`src/rtl/mem_access_unit_pkg.sv`:
```
// Shared types and constants for the memory-stage controller.
// State encoding, datapath widths and timeout-counter sizing.
package mem_pkg;

   typedef enum logic [1:0] {
      IDLE = 2'd0,
      WAIT = 2'd1,
      DONE = 2'd2
   } state_t;

   localparam int DATA_W      = 32;
   localparam int REG_W       = 6;
   localparam int DEF_TIMEOUT = 16;
   localparam int CNT_W       = $clog2(DEF_TIMEOUT);

   // Counter width for a given timeout; never narrower than one bit.
   function automatic int cntWidth(input int timeout);
      return (timeout <= 2) ? 1 : $clog2(timeout);
   endfunction

endpackage

```
`src/rtl/mem_access_unit_if.sv`:
```
// Data-memory request/ack bus between the memory-stage controller (master)
// and the variable-latency data memory (slave).
interface mem_access_unit_if
   import mem_pkg::*;
#(
   parameter int ADDR_W = 16
);
   logic              memReq;
   logic              memWe;
   logic [ADDR_W-1:0] memAddr;
   logic [DATA_W-1:0] memWData;
   logic              memAck;
   logic [DATA_W-1:0] memRData;

   modport master (
      output memReq, memWe, memAddr, memWData,
      input  memAck, memRData
   );

   modport slave (
      input  memReq, memWe, memAddr, memWData,
      output memAck, memRData
   );
endinterface

```
`src/rtl/mem_access_unit_timeout_ctr.sv`:
```
// Ack-wait counter: cleared when an access launches, counts while enabled,
// and saturates with expired high at TIMEOUT-1.
module mem_timeout_ctr
   import mem_pkg::*;
#(
   parameter int TIMEOUT = 16
) (
   input  logic clk,
   input  logic rst_n,
   input  logic clr,
   input  logic en,
   output logic expired
);
   localparam int W = cntWidth(TIMEOUT);

   logic [W-1:0] cnt;

   assign expired = (cnt == W'(TIMEOUT - 1));

   always_ff @(posedge clk or negedge rst_n) begin
      if (!rst_n)                cnt <= '0;
      else if (clr)              cnt <= '0;
      else if (en && !expired)   cnt <= cnt + 1'b1;
   end
endmodule

```
`src/rtl/mem_access_unit.sv`:
```
// Memory-stage controller: launches one data-memory access per load/store,
// stalls the pipeline until ack or timeout, and feeds MEMWB.
module mem_access_unit
   import mem_pkg::*;
#(
   parameter int ADDR_W  = 16,
   parameter int TIMEOUT = 16
) (
   input  logic              clk,
   input  logic              rst_n,
   input  logic              validMEM,
   input  logic              memReadMEM,
   input  logic              memWriteMEM,
   input  logic              regWriteMEM,
   input  logic              memToRegMEM,
   input  logic              zeroMEM,
   input  logic              negMEM,
   input  logic [DATA_W-1:0] AluResultsMEM,
   input  logic [DATA_W-1:0] storeDataMEM,
   input  logic [REG_W-1:0]  rdMEM,
   mem_access_unit_if.master mem,
   output logic              stallMEM,
   output logic              regWriteOut,
   output logic              memToRegOut,
   output logic              zeroOut,
   output logic              negOut,
   output logic [DATA_W-1:0] AluResultsOut,
   output logic [REG_W-1:0]  rdOut,
   output logic [DATA_W-1:0] memDataOut,
   output logic              memFault
);
   state_t state, nxt;

   logic              memOp, launch, ackHit, toHit, expired, stall, regWr;
   logic              memReqQ, memWeQ;
   logic [ADDR_W-1:0] memAddrQ;
   logic [DATA_W-1:0] memWDataQ;

   assign memOp = validMEM & (memReadMEM | memWriteMEM);

   always_ff @(posedge clk or negedge rst_n) begin
      if (!rst_n) state <= IDLE;
      else        state <= nxt;
   end

   always_comb begin
      nxt    = IDLE;
      launch = 1'b0;
      ackHit = 1'b0;
      toHit  = 1'b0;
      stall  = 1'b0;
      regWr  = 1'b0;
      case (state)
         IDLE: begin
            if (memOp) begin
               stall  = 1'b1;
               launch = 1'b1;
               nxt    = WAIT;
            end else begin
               regWr = regWriteMEM & validMEM;
            end
         end
         WAIT: begin
            stall = 1'b1;
            nxt   = WAIT;
            // An ack on the last allowed cycle still wins over the timeout.
            if (mem.memAck) begin
               ackHit = 1'b1;
               nxt    = DONE;
            end else if (expired) begin
               toHit = 1'b1;
               nxt   = DONE;
            end
         end
         DONE: begin
            regWr = regWriteMEM;
            nxt   = IDLE;
         end
         default: nxt = IDLE;
      endcase
   end

   mem_timeout_ctr #(.TIMEOUT(TIMEOUT)) uCtr (
      .clk     (clk),
      .rst_n   (rst_n),
      .clr     (launch),
      .en      (state == WAIT),
      .expired (expired)
   );

   always_ff @(posedge clk or negedge rst_n) begin
      if (!rst_n) begin
         memReqQ    <= 1'b0;
         memWeQ     <= 1'b0;
         memAddrQ   <= '0;
         memWDataQ  <= '0;
         memDataOut <= '0;
         memFault   <= 1'b0;
      end else begin
         memFault <= toHit;
         if (launch) begin
            memReqQ   <= 1'b1;
            memWeQ    <= memWriteMEM;
            memAddrQ  <= AluResultsMEM[ADDR_W+1:2];
            memWDataQ <= storeDataMEM;
         end
         if (ackHit) begin
            memReqQ <= 1'b0;
            if (!memWeQ) memDataOut <= mem.memRData;
         end
         if (toHit) begin
            memReqQ    <= 1'b0;
            memDataOut <= '0;
         end
      end
   end

   assign mem.memReq   = memReqQ;
   assign mem.memWe    = memWeQ;
   assign mem.memAddr  = memAddrQ;
   assign mem.memWData = memWDataQ;

   // Reset must drop the stall at once, even though state decodes as IDLE.
   assign stallMEM      = stall & rst_n;
   assign regWriteOut   = regWr;
   assign memToRegOut   = memToRegMEM;
   assign zeroOut       = zeroMEM;
   assign negOut        = negMEM;
   assign AluResultsOut = AluResultsMEM;
   assign rdOut         = rdMEM;
endmodule

```
`src/flat_wrapper.sv`:
```
// flat-port wrapper written by rule: the top's interface ports become plain ports
module mem_access_unit_flat import mem_pkg::*;
#(
   parameter int ADDR_W  = 16,
   parameter int TIMEOUT = 16
)
  (clk, rst_n, validMEM, memReadMEM, memWriteMEM, regWriteMEM, memToRegMEM, zeroMEM, negMEM, AluResultsMEM, storeDataMEM, rdMEM, stallMEM, regWriteOut, memToRegOut, zeroOut, negOut, AluResultsOut, rdOut, memDataOut, memFault, mem_memReq, mem_memWe, mem_memAddr, mem_memWData, mem_memAck, mem_memRData);
  mem_access_unit_if #(.ADDR_W(ADDR_W)) mem_i ();
  input  logic clk;
  input  logic rst_n;
  input  logic validMEM;
  input  logic memReadMEM;
  input  logic memWriteMEM;
  input  logic regWriteMEM;
  input  logic memToRegMEM;
  input  logic zeroMEM;
  input  logic negMEM;
  input  logic [DATA_W-1:0] AluResultsMEM;
  input  logic [DATA_W-1:0] storeDataMEM;
  input  logic [REG_W-1:0] rdMEM;
  output logic stallMEM;
  output logic regWriteOut;
  output logic memToRegOut;
  output logic zeroOut;
  output logic negOut;
  output logic [DATA_W-1:0] AluResultsOut;
  output logic [REG_W-1:0] rdOut;
  output logic [DATA_W-1:0] memDataOut;
  output logic memFault;
  output wire logic [$bits(mem_i.memReq)-1:0] mem_memReq;
  output wire logic [$bits(mem_i.memWe)-1:0] mem_memWe;
  output wire logic [$bits(mem_i.memAddr)-1:0] mem_memAddr;
  output wire logic [$bits(mem_i.memWData)-1:0] mem_memWData;
  input wire logic [$bits(mem_i.memAck)-1:0] mem_memAck;
  input wire logic [$bits(mem_i.memRData)-1:0] mem_memRData;
  assign mem_memReq = mem_i.memReq;
  assign mem_memWe = mem_i.memWe;
  assign mem_memAddr = mem_i.memAddr;
  assign mem_memWData = mem_i.memWData;
  assign mem_i.memAck = mem_memAck;
  assign mem_i.memRData = mem_memRData;
  mem_access_unit #(.ADDR_W(ADDR_W), .TIMEOUT(TIMEOUT)) u_core (.clk(clk), .rst_n(rst_n), .validMEM(validMEM), .memReadMEM(memReadMEM), .memWriteMEM(memWriteMEM), .regWriteMEM(regWriteMEM), .memToRegMEM(memToRegMEM), .zeroMEM(zeroMEM), .negMEM(negMEM), .AluResultsMEM(AluResultsMEM), .storeDataMEM(storeDataMEM), .rdMEM(rdMEM), .mem(mem_i), .stallMEM(stallMEM), .regWriteOut(regWriteOut), .memToRegOut(memToRegOut), .zeroOut(zeroOut), .negOut(negOut), .AluResultsOut(AluResultsOut), .rdOut(rdOut), .memDataOut(memDataOut), .memFault(memFault));
endmodule
```
`config.mk`:
```
export PLATFORM = ihp-sg13g2
export DESIGN_NAME = mem_access_unit_flat
export DESIGN_NICKNAME = d
export VERILOG_FILES = /design/src/rtl/mem_access_unit_pkg.sv /design/src/rtl/mem_access_unit_if.sv /design/src/rtl/mem_access_unit_timeout_ctr.sv /design/src/rtl/mem_access_unit.sv /design/src/flat_wrapper.sv
export SDC_FILE = /design/constraint.sdc
export NUM_CORES = 1
export LEC_CHECK = 0
export BUFFER_PORTS_ARGS = -buffer_cell sg13g2_buf_2
export CORE_UTILIZATION = 24
export CTS_BUF_LIST = sg13g2_buf_8
export DETAILED_ROUTE_END_ITERATION = 10
export GPL_TIMING_DRIVEN = 1
export SYNTH_ARGS = -nofsm -noshare
export SYNTH_HDL_FRONTEND = slang
export SYNTH_HIERARCHICAL = 1
export SYNTH_SLANG_ARGS = --single-unit
```
`constraint.sdc`:
```
create_clock -name clk -period 1.55 [get_ports clk]
set_input_delay 0.31 -clock clk [delete_from_list [all_inputs] [get_ports clk]]
set_output_delay 0.31 -clock clk [all_outputs]
set_load 0.02 [all_outputs]
```
-- Word-level counts from Yosys, hierarchy flattened
Cells that the tools add are included.
- equal/unequal tests: 4
- mux-type cells: 22
- bitwise logic cells: 4
- reduce and logical (&&, ||, !) cells: 7
- $add $sub $neg: 1
- operators by type and width (kind ; number):
    32-bit 2-to-1 mux ; 3
    1-bit 2-to-1 mux ; 12
    4-bit 2-to-1 mux ; 2
    4-bit by 1-bit adder with 4-bit output (second input constant) ; 1
    4-bit equality test (second input constant) ; 1
    2-bit 2-to-1 mux ; 2
    1-bit one-hot mux with 2 select lines ; 2
    2-bit one-hot mux with 2 select lines ; 1
    2-bit nonzero test ; 2
    1-bit AND ; 3
    3-bit nonzero test ; 1
    2-bit by 1-bit equality test with 1-bit output (second input constant) ; 1
    2-bit equality test (second input constant) ; 1
    2-bit zero test ; 1
    2-bit by 1-bit inequality test with 1-bit output (second input constant) ; 1
    2-bit AND reduction ; 1
    1-bit logical AND ; 1
    1-bit zero test ; 1
    1-bit OR ; 1
- input bits: 112
- output and inout port bits: 126
- register bits: 89
- logic and storage cells: 46

-- Depth between registers and ports, before layout
Gate-level depths: netlist (run 1).
- depth after elaboration: 7
- depth in mapped cells: 6
- mapped depth without buffers: 5

-- Modules after synthesis
Netlist (run 1), hierarchy kept.
- modules (own cells, without submodules) (module ; times used ; area each (um2) ; cells an instance ; sequential area each (um2)):
    mem_access_unit ; 1 ; 6617.1 ; 314 ; 4164.0
    mem_timeout_ctr ; 1 ; 357.4 ; 21 ; 196.0

-- Worst setup path after synthesis (run 1)
OpenSTA, ideal clock, no wires.
- path type: register to register
- start: reg u_core.uCtr.cnt[2]
- end: reg u_core.memDataOut[0]
- period minus slack after synthesis: 1.081 ns
- path buffers: 1
- slack: 0.469 ns
- arrival time: 0.959 ns
- data required time: 1.428 ns
- setup time: 0.122 ns
- cell stages (with the launch flop): 7
- path through: dfrbpq_1 nand3_1 nor2_1 nor2_2 nor4_2 buf_8 o21ai_1
- word-level cells in the longest chain between the ends: 6
- elaborated cells on any way between the ends: 8
- classes of those cells: 2 x eq/ne; 4 x mux; 2 x reduce/logical
- RTL lines (what ; line ; source):
    from (decl) ; mem_access_unit_timeout_ctr.sv:16 ; logic [W-1:0] cnt;
    from (signal assigned) ; mem_access_unit_timeout_ctr.sv:23 ; else if (en && !expired) cnt <= cnt + 1'b1;
    4-bit equality test * ; mem_access_unit_timeout_ctr.sv:18 ; assign expired = (cnt == W'(TIMEOUT - 1));
    named net u_core.expired ; mem_access_unit.sv:34 ; logic memOp, launch, ackHit, toHit, expired, stall, regWr;
    1-bit 2-to-1 mux * ; mem_access_unit.sv:70 ; end else if (expired) begin
    1-bit 2-to-1 mux * ; mem_access_unit.sv:67 ; if (mem.memAck) begin
    1-bit 2-to-1 mux * ; mem_access_unit.sv:53 ; case (state)
    2-bit by 1-bit inequality test with 1-bit output (no source line) or 2-bit nonzero test (tied branches) ; - ;
    2-bit AND reduction (no source line) ; - ;
    to (signal assigned) ; mem_access_unit.sv:109 ; if (!memWeQ) memDataOut <= mem.memRData;
    to (decl) ; mem_access_unit.sv:29 ; output logic [DATA_W-1:0] memDataOut,
The timed path passes the listed nets; every way through them passes the cells marked *.
A chain may end at the register's enable or synchronous reset.

-- Worst setup path after layout (run 1)
- start: reg u_core.state[0]
- end: out stallMEM
- word-level cells in the longest chain between the ends: 3
- elaborated cells on any way between the ends: 4
- classes of those cells: 1 x eq/ne; 1 x mux; 1 x bitwise; 1 x reduce/logical
- RTL lines (what ; line ; source):
    from (decl) ; mem_access_unit.sv:32 ; state_t state, nxt;
    from (signal assigned) ; mem_access_unit.sv:43 ; else state <= nxt;
    2-bit by 1-bit equality test with 1-bit output or 2-bit zero test (tied branches) ; mem_access_unit.sv:53 ;
    1-bit one-hot mux with 2 select lines * ; mem_access_unit.sv:53 ;
    1-bit AND * ; mem_access_unit.sv:124 ; assign stallMEM = stall & rst_n;
    to (decl) ; flat_wrapper.sv:21 ; output logic stallMEM;
Mark *: on every way between the ends. The rest lies on a longest branch, timed or not.

==> results.json, run 1 <==
{
  "crit_required_ns": 1.24,
  "combPwrFrac_pct": 26.7,
  "min-delay-path-class": "input pin to flip-flop",
  "ir_drop_v": 0.01555,
  "status": "complete, but fails checks",
  "power_density_nw_per_um2": 916.9,
  "layout_common_cells": "buf_2, dfrbpq_1, mux2_1, inv_1, buf_1",
  "area_growth_pct": 29.37,
  "intPower_uw": 6123,
  "drive_above_1_share_pct": 40.56,
  "fmax_ghz": 0.7342,
  "finClkSkew_ns": 0.006862,
  "gp_congestion": 0.5915,
  "max_cap_violations": 0,
  "crit_path_start": "u_core/state[0]",
  "start_util_pct": 24.68,
  "wl_per_cell_um": 31.85,
  "slew_viol_final": 0,
  "grt_start_max_net_pins": 17,
  "clock_latency_ns": 0.23,
  "period_share_pct": 87.87,
  "totalWireLength_mm": 17.04,
  "num_vias": 3021,
  "drcViolationCount": 0,
  "postCtsHoldBufs": 0,
  "yosysWarnings": 5,
  "p_seq_share_pct": 56.2,
  "synthesis.area_um2": 6975,
  "taps": 0,
  "rrSetupSlack_ns": 0.29,
  "clk_path_buf_depth": 2,
  "grt_pass1_wl_mm": 25.19,
  "grt_usage_pct": 5.471,
  "syn_nets": 447,
  "setup_viol": 0,
  "worstSetupStartpointType": "flip-flop",
  "nets": 642,
  "hpwl_mm": 14.04,
  "netSwitchingFraction_pct": 25.98,
  "violations": "max-fanout violations",
  "p_switching_uw": 2149,
  "fin_tns_setup_ns": 0,
  "critPathArrivalTime_ns": 1.05,
  "hold_violations": 0,
  "rsz0062_at_grt": "false",
  "grt_pass1_vias": 3323,
  "timing.rr.end": "u_core/memDataOut[5]",
  "crit_fanout": 5,
  "synth_cell_types": 23,
  "clk_pin_slew_worst_paths_ns": 0.04,
  "dr.pass1.iters": 4,
  "max_slew_margin_pct": 90.23,
  "fin_crit_ns": 1.362,
  "num_io_pins": 238,
  "cts_setup_buffers": 0,
  "layout_commonest_cell": "buf_2",
  "antenna_cells": 0,
  "port_buffers": 187,
  "worstReg2RegStart": "u_core/uCtr/cnt[2]",
  "via_per_inst": 5.647,
  "clock-sinks": 89,
  "grt.overflow.total": 0,
  "drv_fanout": 1,
  "antenna_found_initial": 0,
  "initialDrtViolationCount": 150,
  "cts_resized": 0,
  "cts_tree": "built",
  "syn_area_per_cell_um2": 20.82,
  "synth-seq-area-share_pct": 62.51,
  "end_kind": "output port",
  "cts_max_level": 4,
  "p_leak_uw": 1.263,
  "coreArea_um2": 28260,
  "std_cell_rows": 44,
  "ant_nets": 0,
  "finalCoreUtilization_pct": 31.93,
  "reg2regPathDepth": 7,
  "ys_seq_elements": 89,
  "numCtsBuffers": 17,
  "critical_path.endpoint": "stallMEM",
  "root_buffer": "buf_8",
  "synthCells": 335,
  "die_y_um": 205.5,
  "criticalPathCategory": "flip-flop to output port",
  "clkPwrFrac_pct": 17.2,
  "die_area_um2": 42220,
  "dieWidth_um": 205.5,
  "tightest_slew_ns": 0.2449
}
[per-stage QoR]
stage                     instances  setup slack [ns]  hold WS, ns  total power, uW  instance area (um2)
after floorplan                 335            0.4693       0.2847             5858                 6975
after global placement          510            0.2517       0.2816             6863                 8577
after detailed placement        511           0.05732       0.2904             6927                 8584
after CTS                       535            0.1720       0.2386             8389                 9023
after global routing            535            0.1039       0.2289             8689                 9023
final                           535            0.1880       0.2551             8273                 9023
[cells in the mapped netlist, drive strengths merged]
master / number / share of area (%)
a21oi: 6 / 0.78
and2: 1 / 0.13
and3: 1 / 0.18
and4: 1 / 0.21
buf: 61 / 7.9
dfrbpq: 89 / 63
inv: 40 / 3.1
mux2: 50 / 13
nand2: 2 / 0.21
nand2b: 3 / 0.39
nand3: 2 / 0.26
nand4: 33 / 5.2
nor2: 4 / 0.47
nor2b: 3 / 0.39
nor3: 3 / 0.39
nor4: 2 / 0.47
o21ai: 33 / 4.3
or3: 1 / 0.18
[state kept, by name (all words and copies together), names as in the netlist]
name,flops
u_core/mem.memWe,1
u_core/memFault,1
u_core/memDataOut,32
u_core/state,2
u_core/uCtr/cnt,4
u_core/mem.memWData,32
u_core/mem.memAddr,16
u_core/mem.memReq,1
[critical path, cell delays in order (launching register included)]
cell and delay [ns]:
dfrbpq_1 0.26, inv_1 0.15, a21oi_1 0.24, buf_2 0.17
[per-layer routing]
metal / GRT usage (%) / routed length (um) / up-vias
Metal5: 0 / 0 / -
Metal4: 0.1898 / 299 / 0
Metal3: 8.240 / 7172 / 54
Metal2: 14.10 / 9569 / 1394
Metal1: - / - / 1573
[how the worst min path moves through the flow]
stage                           from                      end  slack (ns)  cells after the start
2_1_floorplan     u_core/uCtr/cnt[3]       u_core/uCtr/cnt[3]        0.28                      2
3_3_place_gp       u_core/mem.memReq        u_core/mem.memReq        0.28                      2
3_5_place_dp   u_core/memDataOut[20]    u_core/memDataOut[20]        0.29                      2
4_1_cts             mem_memRData[10]    u_core/memDataOut[10]        0.24                      3
5_1_grt             storeDataMEM[25]  u_core/mem.memWData[25]        0.23                      2
6_report             mem_memRData[1]     u_core/memDataOut[1]        0.26                      3
[power by group through the flow]
stage / logic (uW) / clock network (uW) / registers (uW)
2_1_floorplan: 764 / 0 / 5090
3_3_place_gp: 2200 / 0 / 4660
3_5_place_dp: 2240 / 0 / 4690
4_1_cts: 2240 / 1480 / 4660
5_1_grt: 2390 / 1570 / 4730
6_report: 2210 / 1420 / 4650
[final cells by class]
cell class	count	area, um2
clock inverters	7	38.10
clock buffers	17	401.0
fillers	1828	19240
multi-input cells	145	1849
inverters	40	217.7
flip-flops and latches	89	4360
repair buffers	237	2157
[cell families (layout without fill, tap and decap cells)]
family                 count (synthesis)  count (layout)  share of synthesized area (%)
buffers and inverters                101             301                          10.98
DFF                                   89              89                          62.51
and+or+nand+nor                       56              56                          8.429
muxes                                 50              50                          13.01
AOI/OAI and AO/OA                     39              39                          5.073
Note: power is estimated with default switching activity, not from simulation.
==> inputs of run 2 (changes only) <==
Settings changed: CORE_UTILIZATION 24 to 34.
==> results.json, run 2 (synthesized netlist as in run 1, its figures left out) <==
{
  "via_per_inst": 5.489,
  "dieWidth_um": 178.2,
  "crit_required_ns": 1.64,
  "hold_violations": 0,
  "area_growth_pct": 28.12,
  "worstHoldStart": "mem_memRData[0]",
  "worstSetupStartpointType": "flip-flop",
  "intPower_uw": 6097,
  "p_seq_share_pct": 56.7,
  "rsz0062_at_grt": "false",
  "crit_path_start": "u_core/state[0]",
  "drv_fanout": 1,
  "violations": "max-fanout violations",
  "postCtsHoldBufs": 0,
  "initialDrtViolationCount": 107,
  "design_area_um2": 8936,
  "cp_slowest_stage_delay_ns": 0.41,
  "use_metal3_pct": 11.18,
  "clock-sinks": 89,
  "taps": 0,
  "num_io_pins": 238,
  "antenna_found_initial": 0,
  "grt_usage_pct": 6.442,
  "ant_nets": 0,
  "wl_per_cell_um": 29.54,
  "finClkSkew_ns": 0.002556,
  "netSwitchingFraction_pct": 25.30,
  "fin_crit_ns": 1.255,
  "cp_slowest_cell": "nor2b_1",
  "clk_path_buf_depth": 2,
  "cts_tree": "built",
  "dr.pass1.iters": 4,
  "critPathArrivalTime_ns": 1.35,
  "power.total_uw": 8163,
  "grt_util_metal4_pct": 0.2135,
  "numCtsBuffers": 17,
  "port_buffers": 187,
  "clk_pin_slew_worst_paths_ns": 0.03,
  "drive_above_1_share_pct": 40.04,
  "grt_pass1_wl_mm": 22.28,
  "fmax_ghz": 0.7970,
  "tightest_slew_ns": 0.4550,
  "p_switching_uw": 2065,
  "grt_start_max_net_pins": 17,
  "max_slew_margin_pct": 81.85,
  "cts_setup_buffers": 0,
  "nets": 639,
  "min-delay-path-class": "input pin to flip-flop",
  "num_vias": 2920,
  "die_y_um": 178.2,
  "hpwl_mm": 13.02,
  "top_usage_layer": "Metal2",
  "antenna_cells": 0,
  "max_cap_violations": 0,
  "ir_drop_v": 0.009738,
  "layout_common_cells": "buf_2, dfrbpq_1, mux2_1, inv_1, buf_1",
  "combPwrFrac_pct": 26.4,
  "criticalPathCategory": "flip-flop to flip-flop",
  "fin_tns_setup_ns": 0,
  "die_area_um2": 31760,
  "grt_pass1_vias": 3154,
  "period_share_pct": 80.94,
  "start_util_pct": 34.98,
  "cts_resized": 0,
  "coreArea_um2": 19940,
  "root_buffer": "buf_8",
  "grt.overflow.total": 0,
  "power_density_nw_per_um2": 913.5,
  "crit_chain": "nor2b_1 -> buf_1 -> nand4_1 -> o21ai_1",
  "end_kind": "flip-flop",
  "status": "complete, but fails checks",
  "drcViolationCount": 0,
  "gp_congestion": 0.5938,
  "worstReg2RegStart": "u_core/state[0]",
  "setup_viol": 0,
  "std_cell_rows": 37,
  "slew_viol_final": 0,
  "clock_latency_ns": 0.23,
  "layout_commonest_cell": "buf_2",
  "placed_area_um2": 8497,
  "crit_fanout": 8,
  "totalWireLength_mm": 15.72,
  "cts_max_level": 4,
  "clkPwrFrac_pct": 16.9,
  "p_leak_uw": 0.7471,
  "grt_use_metal2_pct": 14.70
}
==> run 2: critical path, delay by kind of cell (launching register included) <==
kind	cells	cell delay, ns
flops	1	0.22
compound gates	1	0.07
buf+inv	1	0.25
simple gates	2	0.57
==> run 2: path summary, 6_finish.rpt <==
path | depth (start not counted) | to | slack (ns)
max | 4 | u_core/memDataOut[16] | 0.30
min | 3 | u_core/memDataOut[0] | 0.25
max reg2reg | 4 | u_core/memDataOut[16] | 0.30
min reg2reg | 2 | u_core/memDataOut[5] | 0.30
max in group asynchronous | 4 | u_core/mem.memAddr[10] | 0.66
min in group asynchronous | 1 | u_core/mem.memWData[31] | 0.34
==> run 2: cell type report <==
type                            instances  area [um2]
Clock inverter                          7       38.10
Fill cell                            1185       11000
Clock buffer                           17       401.0
Multi-Input combinational cell        145        1849
Sequential cell                        89        4360
Timing Repair Buffer                  234        2070
Inverter                               40       217.7
==> run 2: stage by stage <==
stage	std cells	utilization, %	setup WS (ns)	hold WS [ns]
finish	532	44.82	0.2954	0.2547
global route	532	44.82	0.1570	0.2352
CTS	532	44.82	0.2488	0.2365
detailed placement	508	42.62	0.1855	0.2883
global placement	508	42.62	0.2569	0.2872
floorplan	335	-	0.4693	0.2847
==> run 2: power groups by stage <==
| stage | clock (uW) | combinational (uW) | sequential (uW) |
|---|---|---|---|
| CTS | 1420 | 2190 | 4650 |
| finish | 1380 | 2150 | 4630 |
| detailed placement | 0 | 2180 | 4670 |
| global route | 1510 | 2320 | 4720 |
| floorplan | 0 | 764 | 5090 |
| global placement | 0 | 2160 | 4660 |
==> run 2: layer usage <==
metal | wire length (um) | part of all wire, % | vias to the layer above
Metal1 | - | - | 1564
Metal2 | 7998 | 51 | 1305
Metal3 | 7539 | 48 | 47
Metal4 | 167 | 1.1 | 4
Metal5 | 12 | 0.076 | -
==> inputs of run 3 (changes only) <==
Clock period 1.55 ns to 1.3 ns, I/O delays scaled along.
==> results.json, run 3 (synthesized netlist as in run 1, its figures left out) <==
{
  "area_growth_pct": 29.37,
  "clock-sinks": 89,
  "initialDrtViolationCount": 117,
  "gp_congestion": 0.5912,
  "fin_ws_ns": 0.1332,
  "start_util_pct": 34.98,
  "totalWireLength_mm": 16.03,
  "fin_tns_setup_ns": 0,
  "grt_start_max_net_pins": 17,
  "place_ws_ns": 0.06987,
  "hold_violations": 0,
  "grt.overflow.total": 0,
  "drive_above_1_share_pct": 41.65,
  "power_density_nw_per_um2": 1087,
  "ant_nets": 0,
  "die_area_um2": 31760,
  "wl_metal3_mm": 7.555,
  "taps": 0,
  "drv_fanout": 1,
  "metal4_length_um": 189,
  "grt_usage_pct": 6.604,
  "fmax_ghz": 0.8570,
  "layout_commonest_cell": "buf_2",
  "worstSetupStartpointType": "flip-flop",
  "ir_drop_v": 0.01205,
  "num_io_pins": 238,
  "end_kind": "flip-flop",
  "setup_viol": 0,
  "coreArea_um2": 19940,
  "cts_tree": "built",
  "metal2_length_mm": 8.288,
  "cts_max_level": 4,
  "max_cap_violations": 0,
  "period_share_pct": 89.76,
  "p_leak_uw": 0.7433,
  "drcViolationCount": 0,
  "violations": "max-fanout violations",
  "slew_viol_final": 0,
  "nets": 640,
  "dieWidth_um": 178.2,
  "wl_per_cell_um": 30.08,
  "port_buffers": 187,
  "criticalPathCategory": "flip-flop to flip-flop",
  "dr.pass1.iters": 4,
  "grt_pass1_vias": 3241,
  "status": "complete, but fails checks",
  "numCtsBuffers": 17,
  "tightest_slew_ns": 0.2380,
  "std_cell_rows": 37,
  "grt_pass1_wl_mm": 23.21,
  "postCtsHoldBufs": 0,
  "num_vias": 2982,
  "finClkSkew_ns": 0.004195,
  "die_y_um": 178.2,
  "hpwl_mm": 13.19,
  "layout_common_cells": "buf_2, dfrbpq_1, mux2_1, inv_1",
  "clk_pin_slew_worst_paths_ns": 0.03,
  "crit_required_ns": 1.40,
  "antenna_cells": 0,
  "min-delay-path-class": "input pin to flip-flop",
  "antenna_found_initial": 0,
  "dr.max_layer_used": "Metal4",
  "clk_path_buf_depth": 2,
  "clock_latency_ns": 0.23,
  "rsz0062_at_grt": "false",
  "crit_fanout": 8,
  "max_slew_margin_pct": 90.51,
  "root_buffer": "buf_8",
  "critPathArrivalTime_ns": 1.27,
  "fin_crit_ns": 1.167,
  "via_per_inst": 5.595
}
[run 3: cell count changes in the layout (fill, tap and decap cells not counted)]
| cell | previous run | this run |
|---|---|---|
| buf_4 | 1 | 2 |
| buf_1 | 40 | 32 |
| buf_8 | 18 | 22 |
| buf_2 | 192 | 196 |
[run 3: where the power goes]
| part | switching [uW] | internal (uW) |
|---|---|---|
| Clock | 694 | 968 |
| Combinational | 1430 | 1190 |
| Sequential | 386 | 5150 |
| Total | 2510 | 7310 |
[run 3: critical path, stage by stage, from the launching register on]
cell and delay [ns]:
dfrbpq_1 0.22, nand3_1 0.12, nor2_1 0.12, nor2_2 0.08, nor4_2 0.14, buf_2 0.14, buf_2 0.14, o21ai_1 0.08
[run 3: layout make-up]
cell class	instances	area, um2
Multi-Input combinational cell	145	1849
Sequential cell	89	4360
Clock buffer	17	401.0
Timing Repair Buffer	235	2157
Fill cell	1175	10920
Clock inverter	7	38.10
Inverter	40	217.7
[run 3: metrics by stage]
stage          hold WS (ns)  cell area, um2  power, uW  util, %  cells
6_report             0.2049            9023       9812    45.25    533
5_1_grt              0.1887            9023      10260    45.25    533
4_1_cts              0.1913            9018       9910    45.23    533
3_5_place_dp         0.2888            8578       8217    43.02    509
3_3_place_gp         0.2803            8578       8165    43.02    509
2_1_floorplan        0.2847            6975       6985        -    335
[run 3: final timing paths]
path	endpoint	cells after the start	from	slack [ns]
max reg2reg	u_core/memDataOut[21]	7	u_core/uCtr/cnt[2]	0.13
min in group asynchronous	u_core/mem.memAddr[12]	1	rst_n	0.26
min reg2reg	u_core/memDataOut[19]	2	u_core/memDataOut[19]	0.30
max	u_core/memDataOut[21]	7	u_core/uCtr/cnt[2]	0.13
min	u_core/memDataOut[20]	3	mem_memRData[20]	0.20
max in group asynchronous	u_core/mem.memAddr[2]	3	rst_n	0.58
[run 3: routing by layer]
metal	track usage (%)	up-vias
Metal1	-	1559
Metal2	15.55	1384
Metal3	11.09	39
Metal4	0.2135	0
Metal5	0	-
[run 3: timing repair]
action                     4_1_cts  5_1_grt
gates resized for setup          0        3
setup buffers                    0        0
setup endpoints to repair        0       24
